[src/rtl/dual_port_ram_hs.sv]
// dual_port_ram_hs: dual-port RAM with valid/ready write and read ports,
// per-byte write enables and a 2-entry read-response buffer.
// After each reset a sequencer clears every word before the ports open.
// Optional feature macro: DPRAM_BYPASS_EN (write-first on same-cycle,
// same-address collisions; read-first when undefined).
module dual_port_ram_hs #(
    parameter int MEM_DEPTH  = 16,
    parameter int DATA_WIDTH = 8,
    parameter int ADDR_WIDTH = 4
) (
    input  logic                    clk,
    input  logic                    rst,
    input  logic                    wr_valid,
    output logic                    wr_ready,
    input  logic [ADDR_WIDTH-1:0]   wr_addr,
    input  logic [DATA_WIDTH-1:0]   wr_data,
    input  logic [DATA_WIDTH/8-1:0] wr_be,
    input  logic                    rd_valid,
    output logic                    rd_ready,
    input  logic [ADDR_WIDTH-1:0]   rd_addr,
    output logic                    rdata_valid,
    input  logic                    rdata_ready,
    output logic [DATA_WIDTH-1:0]   rdata,
    output logic                    init_done
);
    localparam int NB = DATA_WIDTH / 8;
    // One extra bit so the range check also works when 2**ADDR_WIDTH == MEM_DEPTH.
    localparam logic [ADDR_WIDTH:0]   DEPTH_EXT = (ADDR_WIDTH+1)'(MEM_DEPTH);
    localparam logic [ADDR_WIDTH-1:0] LAST_ADDR = ADDR_WIDTH'(MEM_DEPTH - 1);

    typedef enum logic {S_INIT, S_RUN} state_t;

    state_t                  state, state_nxt;
    logic [ADDR_WIDTH-1:0]   clr_cnt;
    logic [DATA_WIDTH-1:0]   mem [MEM_DEPTH];
    logic [DATA_WIDTH-1:0]   resp [2];
    logic [1:0]              count;
    logic                    wr_fire, rd_fire, pop;
    logic                    wr_in_range, rd_in_range;
    logic [DATA_WIDTH-1:0]   rd_word;

    assign wr_fire     = wr_valid && wr_ready;
    assign rd_fire     = rd_valid && rd_ready;
    assign pop         = rdata_valid && rdata_ready;
    assign wr_in_range = {1'b0, wr_addr} < DEPTH_EXT;
    assign rd_in_range = {1'b0, rd_addr} < DEPTH_EXT;
    assign rdata_valid = (count != 2'd0);
    assign rdata       = resp[0];

    // State register: reset always restarts the clearing sequence.
    always_ff @(posedge clk) begin
        if (!rst) state <= S_INIT;
        else      state <= state_nxt;
    end

    // Next state and port-open outputs; ports stay closed until clearing ends.
    always_comb begin
        state_nxt = state;
        wr_ready  = 1'b0;
        rd_ready  = 1'b0;
        init_done = 1'b0;
        case (state)
            S_INIT: if (clr_cnt == LAST_ADDR) state_nxt = S_RUN;
            S_RUN: begin
                wr_ready  = 1'b1;
                rd_ready  = (count != 2'd2);
                init_done = 1'b1;
            end
            default: state_nxt = S_INIT;
        endcase
    end

    // Clear counter walks the array once per reset.
    always_ff @(posedge clk) begin
        if (!rst)                 clr_cnt <= '0;
        else if (state == S_INIT) clr_cnt <= clr_cnt + 1'b1;
    end

    // Read word: out-of-range returns zero; a colliding write may be merged in.
    always_comb begin
        rd_word = '0;
        if (rd_in_range) rd_word = mem[rd_addr];
`ifdef DPRAM_BYPASS_EN
        if (wr_fire && wr_in_range && rd_in_range && (wr_addr == rd_addr)) begin
            for (int b = 0; b < NB; b++)
                if (wr_be[b]) rd_word[8*b +: 8] = wr_data[8*b +: 8];
        end
`endif
    end

    // Array write: clearing during INIT, byte-masked writes in RUN.
    always_ff @(posedge clk) begin
        if (rst) begin
            if (state == S_INIT) begin
                mem[clr_cnt] <= '0;
            end else if (wr_fire && wr_in_range) begin
                for (int b = 0; b < NB; b++)
                    if (wr_be[b]) mem[wr_addr][8*b +: 8] <= wr_data[8*b +: 8];
            end
        end
    end

    // Response buffer: entry 0 is the head; pushes append, pops shift down.
    always_ff @(posedge clk) begin
        if (!rst) begin
            count   <= 2'd0;
            resp[0] <= '0;
            resp[1] <= '0;
        end else begin
            case ({rd_fire, pop})
                2'b10: begin
                    if (count == 2'd0) resp[0] <= rd_word;
                    else               resp[1] <= rd_word;
                    count <= count + 2'd1;
                end
                2'b01: begin
                    resp[0] <= resp[1];
                    count   <= count - 2'd1;
                end
                2'b11: begin
                    if (count == 2'd1) begin
                        resp[0] <= rd_word;
                    end else begin
                        resp[0] <= resp[1];
                        resp[1] <= rd_word;
                    end
                end
                default: ;
            endcase
        end
    end
endmodule

[config.mk]
export PLATFORM = asap7
export DESIGN_NAME = dual_port_ram_hs
export DESIGN_NICKNAME = d
export VERILOG_FILES = /design/src/rtl/dual_port_ram_hs.sv
export SDC_FILE = /design/constraint.sdc
export NUM_CORES = 1
export LEC_CHECK = 0
export BUFFER_PORTS_ARGS = -buffer_cell BUFx2_ASAP7_75t_R
export CAP_MARGIN = 5
export CORE_UTILIZATION = 35
export CORNER = TC
export DETAILED_ROUTE_END_ITERATION = 10
export PLACE_DENSITY = 0.64
export SYNTH_ARGS = -nofsm -noshare
export SYNTH_HDL_FRONTEND = slang
export SYNTH_SLANG_ARGS = --single-unit
[constraint.sdc]
# times in ps, capacitances in fF
create_clock -name clk -period 265 [get_ports clk]
set_input_delay 13.25 -clock clk [delete_from_list [all_inputs] [get_ports clk]]
set_output_delay 13.25 -clock clk [all_outputs]
set_load 0.5 [all_outputs]
==> flow_summary.toml, run 1 <==
[status]
status = "finished with violations"
violations = "setup timing"

[cells_and_area]
diodes = 0
layout-drive-gt1-share = 0.3484
fill_cells = 1429
final-seq-area_um2 = 44.03
nets = 959
multi_input_area_um2 = 56.06
fin_cells = 1080
syn2layout_area_growth_pct = 20.16

[global_route]
grt_pass1_vias = 7180
grt_usage = 0.08542
grt_remaining_overflow = 0
grt_max_degree = 38
grt_pass1_wl_mm = 4.105

[setup_path]
cp.required_ps = 337
path_max_fanout = 14
crit_type = "reg2reg"
crit_arrival_ps = 361
critPathLaunchType = "flip-flop"
timing.rr.start = "state"
endpoint_kind = "flip-flop"
critical_path.startpoint = "state"

[timing]
slew_viol_final = 0
period_needed_ps = 289.6
rsz0062_at_grt = "true"
setup_tns_ps = -2249
setup_ws_ps = -24.62
finClkSkew_ps = 5.269
hold_viol = 0
slew_headroom = 0.7645
tightest_slew_ps = 75.37
fmax_mhz = 3453
setup_viol = 128
period_share = 1.093

[power]
swShare = 0.2514
totalPowerFinal_mw = 1.856
worst_ir_drop_vdd_v = 0.005175
internal_power_mw = 1.389
power_switching_uw = 466.7
p_comb_frac = 0.126
power_frac_seq = 0.431
power_frac_clock = 0.443
p_per_area_mw_per_mm2 = 14080
p_leak_nw = 134.4

[detailed_routing]
wl_m4_um = 290
ant_nets = 0
routedLengthm2_mm = 1.135
drt_iter0_markers = 249
drc_errors = 0
viasPerCell = 7.894
vias = 8526
routed.top_layer = "M5"
m3_length_mm = 1.364
routedWlPerCell_um = 2.619
wl_mm = 2.829
first_pass_iters = 4

[placed_design]
portBuffers = 33
dp_cells = 995
hpwlAfterDp_mm = 1.835
finalWeightedCongestion = 0.5812

[floorplanning]
die_area_um2 = 388.3
die_x_um = 19.71
core_area_um2 = 309.9
initial_utilization = 0.3540
fp-row-count = 65
die_y_um = 19.71
num_io_pins = 34

[logic_synthesis]
yosysWarningCount = 1
ys_ff_latch = 151
syn-num-nets = 875
synthArstFlopShare = 0
syn_area_per_cell_um2 = 0.1286
syn_inst = 853
netlist_area_um2 = 109.7
yosysSeqAreaShare = 0.4013
yosys_most_used_dff = "DFFHQNx1"
synth_cell_type_count = 33

[clocking]
cts_root_buffer = "BUFx4"
cts_sinks = 151
cts_tree = "built"
clkLatencyLatePin_ps = 87
htree_num_levels = 4
clock_path_buffers = 2
clk_pin_slew_ps = 17
numCtsBuffers = 17

[min_path]
hold_path_class = "in2reg"
hold_start = "wr_data[5]"

[flow_run]
cap_violations = 0
## cells in the final DEF (no fill, tap or decap), types with 2 or more instances in the layout
master	instances
BUFx10	18
OA211x2	67
INVx6	3
AOI22x1	2
AND4x1	65
OR2x2	2
BUFx2	61
AND4x2	6
BUFx6f	37
INVx5	2
CKINVDCx5p33	2
NOR2x1	3
BUFx12f	10
AND2x2	11
BUFx3	35
OR3x1	3
AO222x2	7
AOI221x1	3
AO21x1	66
OA21x2	11
OR4x1	6
AO32x1	9
AO31x2	5
DFFHQNx1	151
AOI21x1	67
NAND2x2	23
OA33x2	16
BUFx24	6
NAND2x1	72
AND3x1	77
BUFx4f	2
INVx1	92
## Yosys cell counts (all sizes together) (6+ instances only)
cell	count	area, um^2
DFFHQN	151	44.03
NAND2	95	8.719
INV	94	4.243
BUF	81	6.459
AND3	77	6.736
AND4	71	7.246
AOI21	67	7.815
OA211	67	7.815
AO21	66	5.774
OA33	16	2.333
AND2	12	1.050
OA21	11	1.123
AO32	9	1.050
AO222	7	1.225
OR4	6	0.6124
## worst max-delay path: stages (launching register included)
cell and delay [ps]:
DFFHQNx1 67, BUFx3 33, NOR2x1 10, AO32x1 31, AND4x2 53, BUFx12f 26, AND4x1 32, AO21x1 16
## metal layers
| metal | global-route usage | up-vias |
|---|---|---|
| M1 | - | 3223 |
| M2 | 0.2062 | 4730 |
| M3 | 0.1683 | 533 |
| M4 | 0.02529 | 40 |
| M5 | 0.01505 | 0 |
| M6 | 0 | 0 |
| M7 | 0 | - |
## worst paths after layout
kind | end | slack (ps) | cells past startpoint
setup reg to reg | mem[12][4] | -25 | 7
hold / removal | mem[6][5] | 6 | 5
hold reg to reg | mem[1][4] | 53 | 1
setup / recovery | mem[12][4] | -25 | 7
## power by group through the flow
stage	clock network (mW)	logic, mW	registers (mW)
finish	0.822	0.235	0.800
global route	0.842	0.242	0.801
CTS	0.824	0.218	0.800
detailed placement	0	0.197	0.824
global placement	0	0.196	0.823
floorplan	0	0.167	0.819
## flip-flops by register name (all words and copies together) (netlist names)
signal,count
mem,128
resp,16
clr_cnt,4
count,2
state,1
## stage by stage
step	area (um^2)	utilization	setup WS (ps)	hold slack, ps
after detailed placement	117.3	0.3786	-24.51	53.84
final	131.8	0.4254	-24.62	6.219
after floorplan	111.8	-	-34.28	34.92
after global routing	131.8	0.4254	-32.09	3.195
after global placement	117.3	0.3786	-23.46	53.49
after CTS	129.3	0.4174	-19.50	3.414
## what timing repair did
| action | CTS | global route |
|---|---|---|
| hold buffers | 27 | 0 |
| pin swaps | 58 | 32 |
| resized for setup | 37 | 31 |
| endpoints found under the setup margin | 135 | 136 |
| gates cloned | 10 | 8 |
| setup buffers | 5 | 4 |
| hold endpoints to repair | 71 | 0 |
## kinds of logic after synthesis
kind of cell,count (synthesis),share of synthesized area
buffers and inverters,175,0.09754
xor gates and xnor gates,2,0.002924
DFF,151,0.4013
and+or+nand+nor,269,0.2284
AOI/OAI and AO/OA,256,0.2698
## area by class of cell
class                           count  area share
Clock buffer                       24     0.04601
Clock inverter                      8     0.01172
Inverter                           94     0.03218
Multi-Input combinational cell    527      0.4252
Sequential cell                   151      0.3340
Tap cell                          130     0.02875
Timing Repair Buffer              146      0.1221
No activity file was read; power rests on OpenSTA's default activity.
==> inputs of run 2 (changes only) <==
--- a/config.mk
+++ b/config.mk
@@ -10,7 +10,9 @@
 export CORE_UTILIZATION = 35
 export CORNER = TC
 export DETAILED_ROUTE_END_ITERATION = 10
-export PLACE_DENSITY = 0.64
+export PLACE_DENSITY = 0.62
+export REMOVE_ABC_BUFFERS = 1
+export SETUP_SLACK_MARGIN = 10.0
 export SYNTH_ARGS = -nofsm -noshare
 export SYNTH_HDL_FRONTEND = slang
 export SYNTH_SLANG_ARGS = --single-unit
==> constraint.sdc (replaced) <==
# times in ps, capacitances in fF
create_clock -name clk -period 270 [get_ports clk]
set_input_delay 13.5 -clock clk [delete_from_list [all_inputs] [get_ports clk]]
set_output_delay 13.5 -clock clk [all_outputs]
set_load 0.5 [all_outputs]
==> run 2 against run 1 <==
  * The flow still finishes with violations (setup timing)
  * Hold slack gained 3.1 ps
  * Design area shrank 1.2%
  * Cell count shrank 0.28%
  * First-iteration DRC count grew 0.80%
  * Clock power shrank 12%
  * Global-route usage shrank 0.17 points
  * Sequential power shrank 2%
  * Clock skew grew 2.0 ps
  * Utilization shrank 0.51 points
  * Critical path type unchanged
==> flow_summary.toml, run 2 (synthesis gave the netlist of run 1 again) <==
[status]
status = "finished with violations"
violations = "setup timing"

[global_route]
grt_pass1_wl_mm = 4.039
grt_pass1_vias = 7247
grt_remaining_overflow = 0
grt_max_degree = 40
grt_usage = 0.08376

[setup_path]
cp_cell_sequence = "BUFx3 -> OR4x1 -> BUFx3 -> AOI22x1 -> BUFx10 -> BUFx3 -> AND3x1 -> AOI21x1"
path_max_fanout = 31
critPathLaunchType = "flip-flop"
path_common_cell = "BUFx3"
crit_type = "reg2reg"
endpoint_kind = "flip-flop"
cpPeakStageDelay_ps = 70
crit_arrival_ps = 366
cp.required_ps = 346
slowest_stage = "DFFHQNx1"

[detailed_routing]
ant_nets = 0
routedWlPerCell_um = 2.527
drc_errors = 0
viasPerCell = 7.815
vias = 8417
wl_mm = 2.722
first_pass_iters = 4
drt_iter0_markers = 251

[placed_design]
hpwlAfterDp_mm = 1.813
dp_cells = 998
portBuffers = 33
finalWeightedCongestion = 0.5602

[timing]
rsz0062_at_grt = "true"
hold_viol = 0
setup_viol = 130
hold_slack_ps = 9.313
fmax_mhz = 3448
period_needed_ps = 290.0
setup_ws_ps = -20.02
slew_headroom = 0.7234
period_share = 1.074
setup_tns_ps = -1725
slew_viol_final = 0
finClkSkew_ps = 7.293
tightest_slew_ps = 88.51

[cells_and_area]
largest_reg_flops = 128
fin_cells = 1077
largestRegisters = "mem: 128 flops, resp: 16 flops, clr_cnt: 4 flops"
final_cell_mix = "151 x DFFHQNx1, 92 x INVx1, 79 x NAND2x1, 73 x AND3x1"
largest-register = "mem"
layout-drive-gt1-share = 0.3432
syn2layout_area_growth_pct = 18.71
final_common_cell = "DFFHQNx1"
diodes = 0
nets = 956

[power]
p_per_area_mw_per_mm2 = 13250
worst_ir_drop_vdd_v = 0.004502
p_leak_nw = 132.5

[clocking]
numCtsBuffers = 17
clkLatencyLatePin_ps = 87
clk_pin_slew_ps = 16
htree_num_levels = 4
cts_sinks = 151
cts_tree = "built"
cts_root_buffer = "BUFx4"
clock_path_buffers = 2

[floorplanning]
die_x_um = 19.71
core_area_um2 = 309.9
die_y_um = 19.71
initial_utilization = 0.3540
fp-row-count = 65
die_area_um2 = 388.3
num_io_pins = 34

[min_path]
hold_path_class = "in2reg"

[flow_run]
cap_violations = 0
## run 2: report_power, final
part | leakage, nW | total (mW) | internal (mW) | switching, mW
registers | 33.3 | 0.786 | 0.743 | 0.0431
clock network | 9.08 | 0.721 | 0.434 | 0.287
logic | 90.2 | 0.219 | 0.110 | 0.109
## run 2: worst paths after layout
check / start / end / slack [ps] / cells past startpoint
worst max register to register: state / mem[7][5] / -20 / 8
worst min-delay path: rd_valid / count[0] / 9 / 6
worst max-delay path: state / mem[7][5] / -20 / 8
worst min register to register: mem[3][7] / mem[3][7] / 54 / 1
## run 2: routing by layer
layer / vias up / wire length (um) / GRT usage / part of all wire
M1: 3217 / - / - / -
M2: 4643 / 1111 / 0.2060 / 0.41
M3: 519 / 1325 / 0.1679 / 0.49
M4: 36 / 249 / 0.01854 / 0.091
M5: 2 / 35 / 0.01305 / 0.013
M6: 0 / 0 / 0 / 0
M7: - / 0 / 0 / 0
## run 2: critical path, delay by kind of cell, from the launching register on
kind	cells	cell delay, ps
compound gates	2	26
simple gates	2	65
flops	1	70
buf+inv	4	114
## run 2: area by class of cell
type	instances	area (um^2)
Multi-Input combinational cell	527	55.91
Tap cell	130	3.791
Clock inverter	7	1.166
Inverter	94	4.243
Timing Repair Buffer	143	15.70
Clock buffer	25	5.395
Sequential cell	151	44.03
Fill cell	1457	179.7
## run 2: repair_timing
item,CTS,global route
cloned,14,1
pin swaps,40,23
hold buffers,23,0
setup buffers,6,4
gates resized for setup,61,19
endpoints found under the hold margin,79,0
setup endpoints to repair,135,138
## run 2: through the flow
| stage | instance area (um^2) | power [mW] | worst slack, ps | util |
|---|---|---|---|---|
| 2_1_floorplan | 103.3 | 0.9270 | -199.6 | - |
| 3_3_place_gp | 116.8 | 0.9989 | -18.89 | 0.3770 |
| 3_5_place_dp | 116.8 | 0.9998 | -20.56 | 0.3770 |
| 4_1_cts | 129.0 | 1.725 | -18.33 | 0.4163 |
| 5_1_grt | 130.2 | 1.758 | -27.51 | 0.4203 |
| 6_report | 130.2 | 1.726 | -20.02 | 0.4203 |
==> inputs of run 3 (changes only) <==
--- a/config.mk
+++ b/config.mk
@@ -7,10 +7,10 @@
 export LEC_CHECK = 0
 export BUFFER_PORTS_ARGS = -buffer_cell BUFx2_ASAP7_75t_R
 export CAP_MARGIN = 5
-export CORE_UTILIZATION = 35
+export CORE_UTILIZATION = 40
 export CORNER = TC
 export DETAILED_ROUTE_END_ITERATION = 10
-export PLACE_DENSITY = 0.62
+export PLACE_DENSITY = 0.68
 export REMOVE_ABC_BUFFERS = 1
 export SETUP_SLACK_MARGIN = 10.0
 export SYNTH_ARGS = -nofsm -noshare
==> run 3 against run 2 <==
  * The run still ends with setup timing unresolved
  * Clock skew shrank 0.93 ps
  * Hold slack lost 2.0 ps
  * Die area down 11%
  * Routed wire length shrank 2.6%
  * Total power shrank 4.0%
  * Critical path depth fell by 1
  * Sequential share of layout area grew 0.45 points
  * Global-route usage up 1.0 points
  * Worst setup slack got worse by 7.2 ps
  * Cell count decreased by 0.74%
  * Critical path type unchanged
==> flow_summary.toml, run 3 (synthesis gave the netlist of run 1 again) <==
[floorplanning]
initial_utilization = 0.4031
fp-row-count = 61
die_area_um2 = 344.5
core_area_um2 = 272.2
die_y_um = 18.56
die_x_um = 18.56
num_io_pins = 34

[global_route]
grt_remaining_overflow = 0
grt_max_degree = 33
grt_usage = 0.09411
grt_pass1_vias = 7456
grt_pass1_wl_mm = 4.070

[power]
internal_power_mw = 1.233
p_per_area_mw_per_mm2 = 12890
worst_ir_drop_vdd_v = 0.006400
power_switching_uw = 425.4
power_frac_clock = 0.396
swShare = 0.2565
p_leak_nw = 130.6
totalPowerFinal_mw = 1.658
power_frac_seq = 0.475
p_comb_frac = 0.129

[cells_and_area]
post-route-util = 0.4725
syn2layout_area_growth_pct = 17.20
final_common_cell = "DFFHQNx1"
final_cell_mix = "150 x DFFHQNx1, 92 x INVx1, 77 x NAND2x1, 75 x AND3x1"
largest-register = "mem"
largest_reg_flops = 128
layout-drive-gt1-share = 0.3442
nets = 958
largestRegisters = "mem: 128 flops, resp: 16 flops, clr_cnt: 4 flops"
fill_cells = 1293
diodes = 0

[clocking]
clock_path_buffers = 2
cts_tree = "built"
cts_root_buffer = "BUFx4"
clk_pin_slew_ps = 16
cts_sinks = 151
htree_num_levels = 4
numCtsBuffers = 17
clkLatencyLatePin_ps = 87

[placed_design]
hpwlAfterDp_mm = 1.743
portBuffers = 33
finalWeightedCongestion = 0.5898

[status]
status = "finished with violations"
violations = "setup timing"

[detailed_routing]
first_pass_iters = 4
m3_length_mm = 1.311
routedLengthm2_um = 989
drt_iter0_markers = 231
wl_m4_um = 295
routedWlPerCell_um = 2.480
drc_errors = 0
vias = 8486
viasPerCell = 7.938
ant_nets = 0
wl_mm = 2.651

[timing]
hold_viol = 0
setup_ws_ps = -27.18
period_needed_ps = 297.2
slew_headroom = 0.7145
period_share = 1.101
setup_viol = 128
finClkSkew_ps = 6.360
tightest_slew_ps = 91.35
fmax_mhz = 3365
slew_viol_final = 0
rsz0062_at_grt = "true"

[setup_path]
cpPeakStageDelay_ps = 65
timing.rr.start = "state"
critical_path.startpoint = "state"
cp_cell_sequence = "BUFx3 -> OR4x1 -> BUFx3 -> AOI22x1 -> BUFx6f -> AND4x1 -> AO21x1"
endpoint_kind = "flip-flop"
reg2regPathDepth = 7
path_max_fanout = 13
critPathLaunchType = "flip-flop"
critPathCapture = "mem[4][2]"
path_common_cell = "BUFx3"
slowest_stage = "DFFHQNx2"
r2r-end = "mem[4][2]"
crit_type = "reg2reg"
crit_arrival_ps = 368
cp.required_ps = 341
r2r_setup_slack_ps = -27

[min_path]
hold_path_class = "in2reg"

[flow_run]
cap_violations = 0
## run 3: cell types whose count changed in the layout (fill, tap and decap cells not counted), sizes merged
cell and change:
CKINVDC -2, INV +2
## run 3: how the worst min path moves through the flow
stage | startpoint | endpoint | slack (ps) | depth (start not counted)
after floorplan | rst | state | 15 | 2
after global placement | rst | state | 45 | 3
after detailed placement | rst | state | 45 | 3
after CTS | rd_valid | count[0] | 6 | 6
after global routing | rd_valid | count[0] | 5 | 6
final | rd_valid | count[0] | 7 | 6
## run 3: worst max-delay path: cells and delay by family, from the launching register on
family          cells  cell delay, ps
compound gates      2              55
buf+inv             3              88
flops               1              65
simple gates        2              70
## run 3: power groups by stage
stage,clock [mW],combinational [mW],sequential (mW)
finish,0.656,0.215,0.787
detailed placement,0,0.191,0.809
global route,0.677,0.223,0.789
floorplan,0,0.121,0.806
CTS,0.657,0.212,0.788
global placement,0,0.190,0.809
## run 3: stage by stage
step	hold slack, ps	setup slack [ps]	std cells	setup TNS [ps]	instance area [um^2]
final	7.307	-27.18	1069	-2029	128.6
after global placement	45.06	-24.27	994	-2050	116.8
after global routing	5.457	-30.61	1069	-2693	128.6
after floorplan	14.90	-199.6	772	-23526	103.3
after CTS	5.656	-20.73	1066	-1827	127.6
after detailed placement	45.23	-25.34	994	-2172	116.8
## run 3: final cells by class
type,count,area [um^2],area share
clock buffers,23,4.797,0.03731
clock inverters,7,0.6561,0.005103
inverters,94,4.272,0.03322
multi-input cells,527,55.89,0.4346
flip-flops and latches,151,44.05,0.3426
well taps,122,3.558,0.02767
repair buffers,145,15.37,0.1195
## run 3: layer usage
metal	vias up	GRT usage	share of wire
M4	55	0.02330	0.11
M1	3219	-	-
M2	4590	0.2236	0.37
M7	-	0	0
M3	622	0.1913	0.49
M5	0	0.01975	0.021
M6	0	0	0
## run 3: timing repair
item,in CTS,in global routing
hold buffers,22,0
setup endpoints to repair,144,139
cloned,14,0
setup buffers,6,3
pin swaps,7,9
resized for setup,60,13
endpoints found under the hold margin,71,0
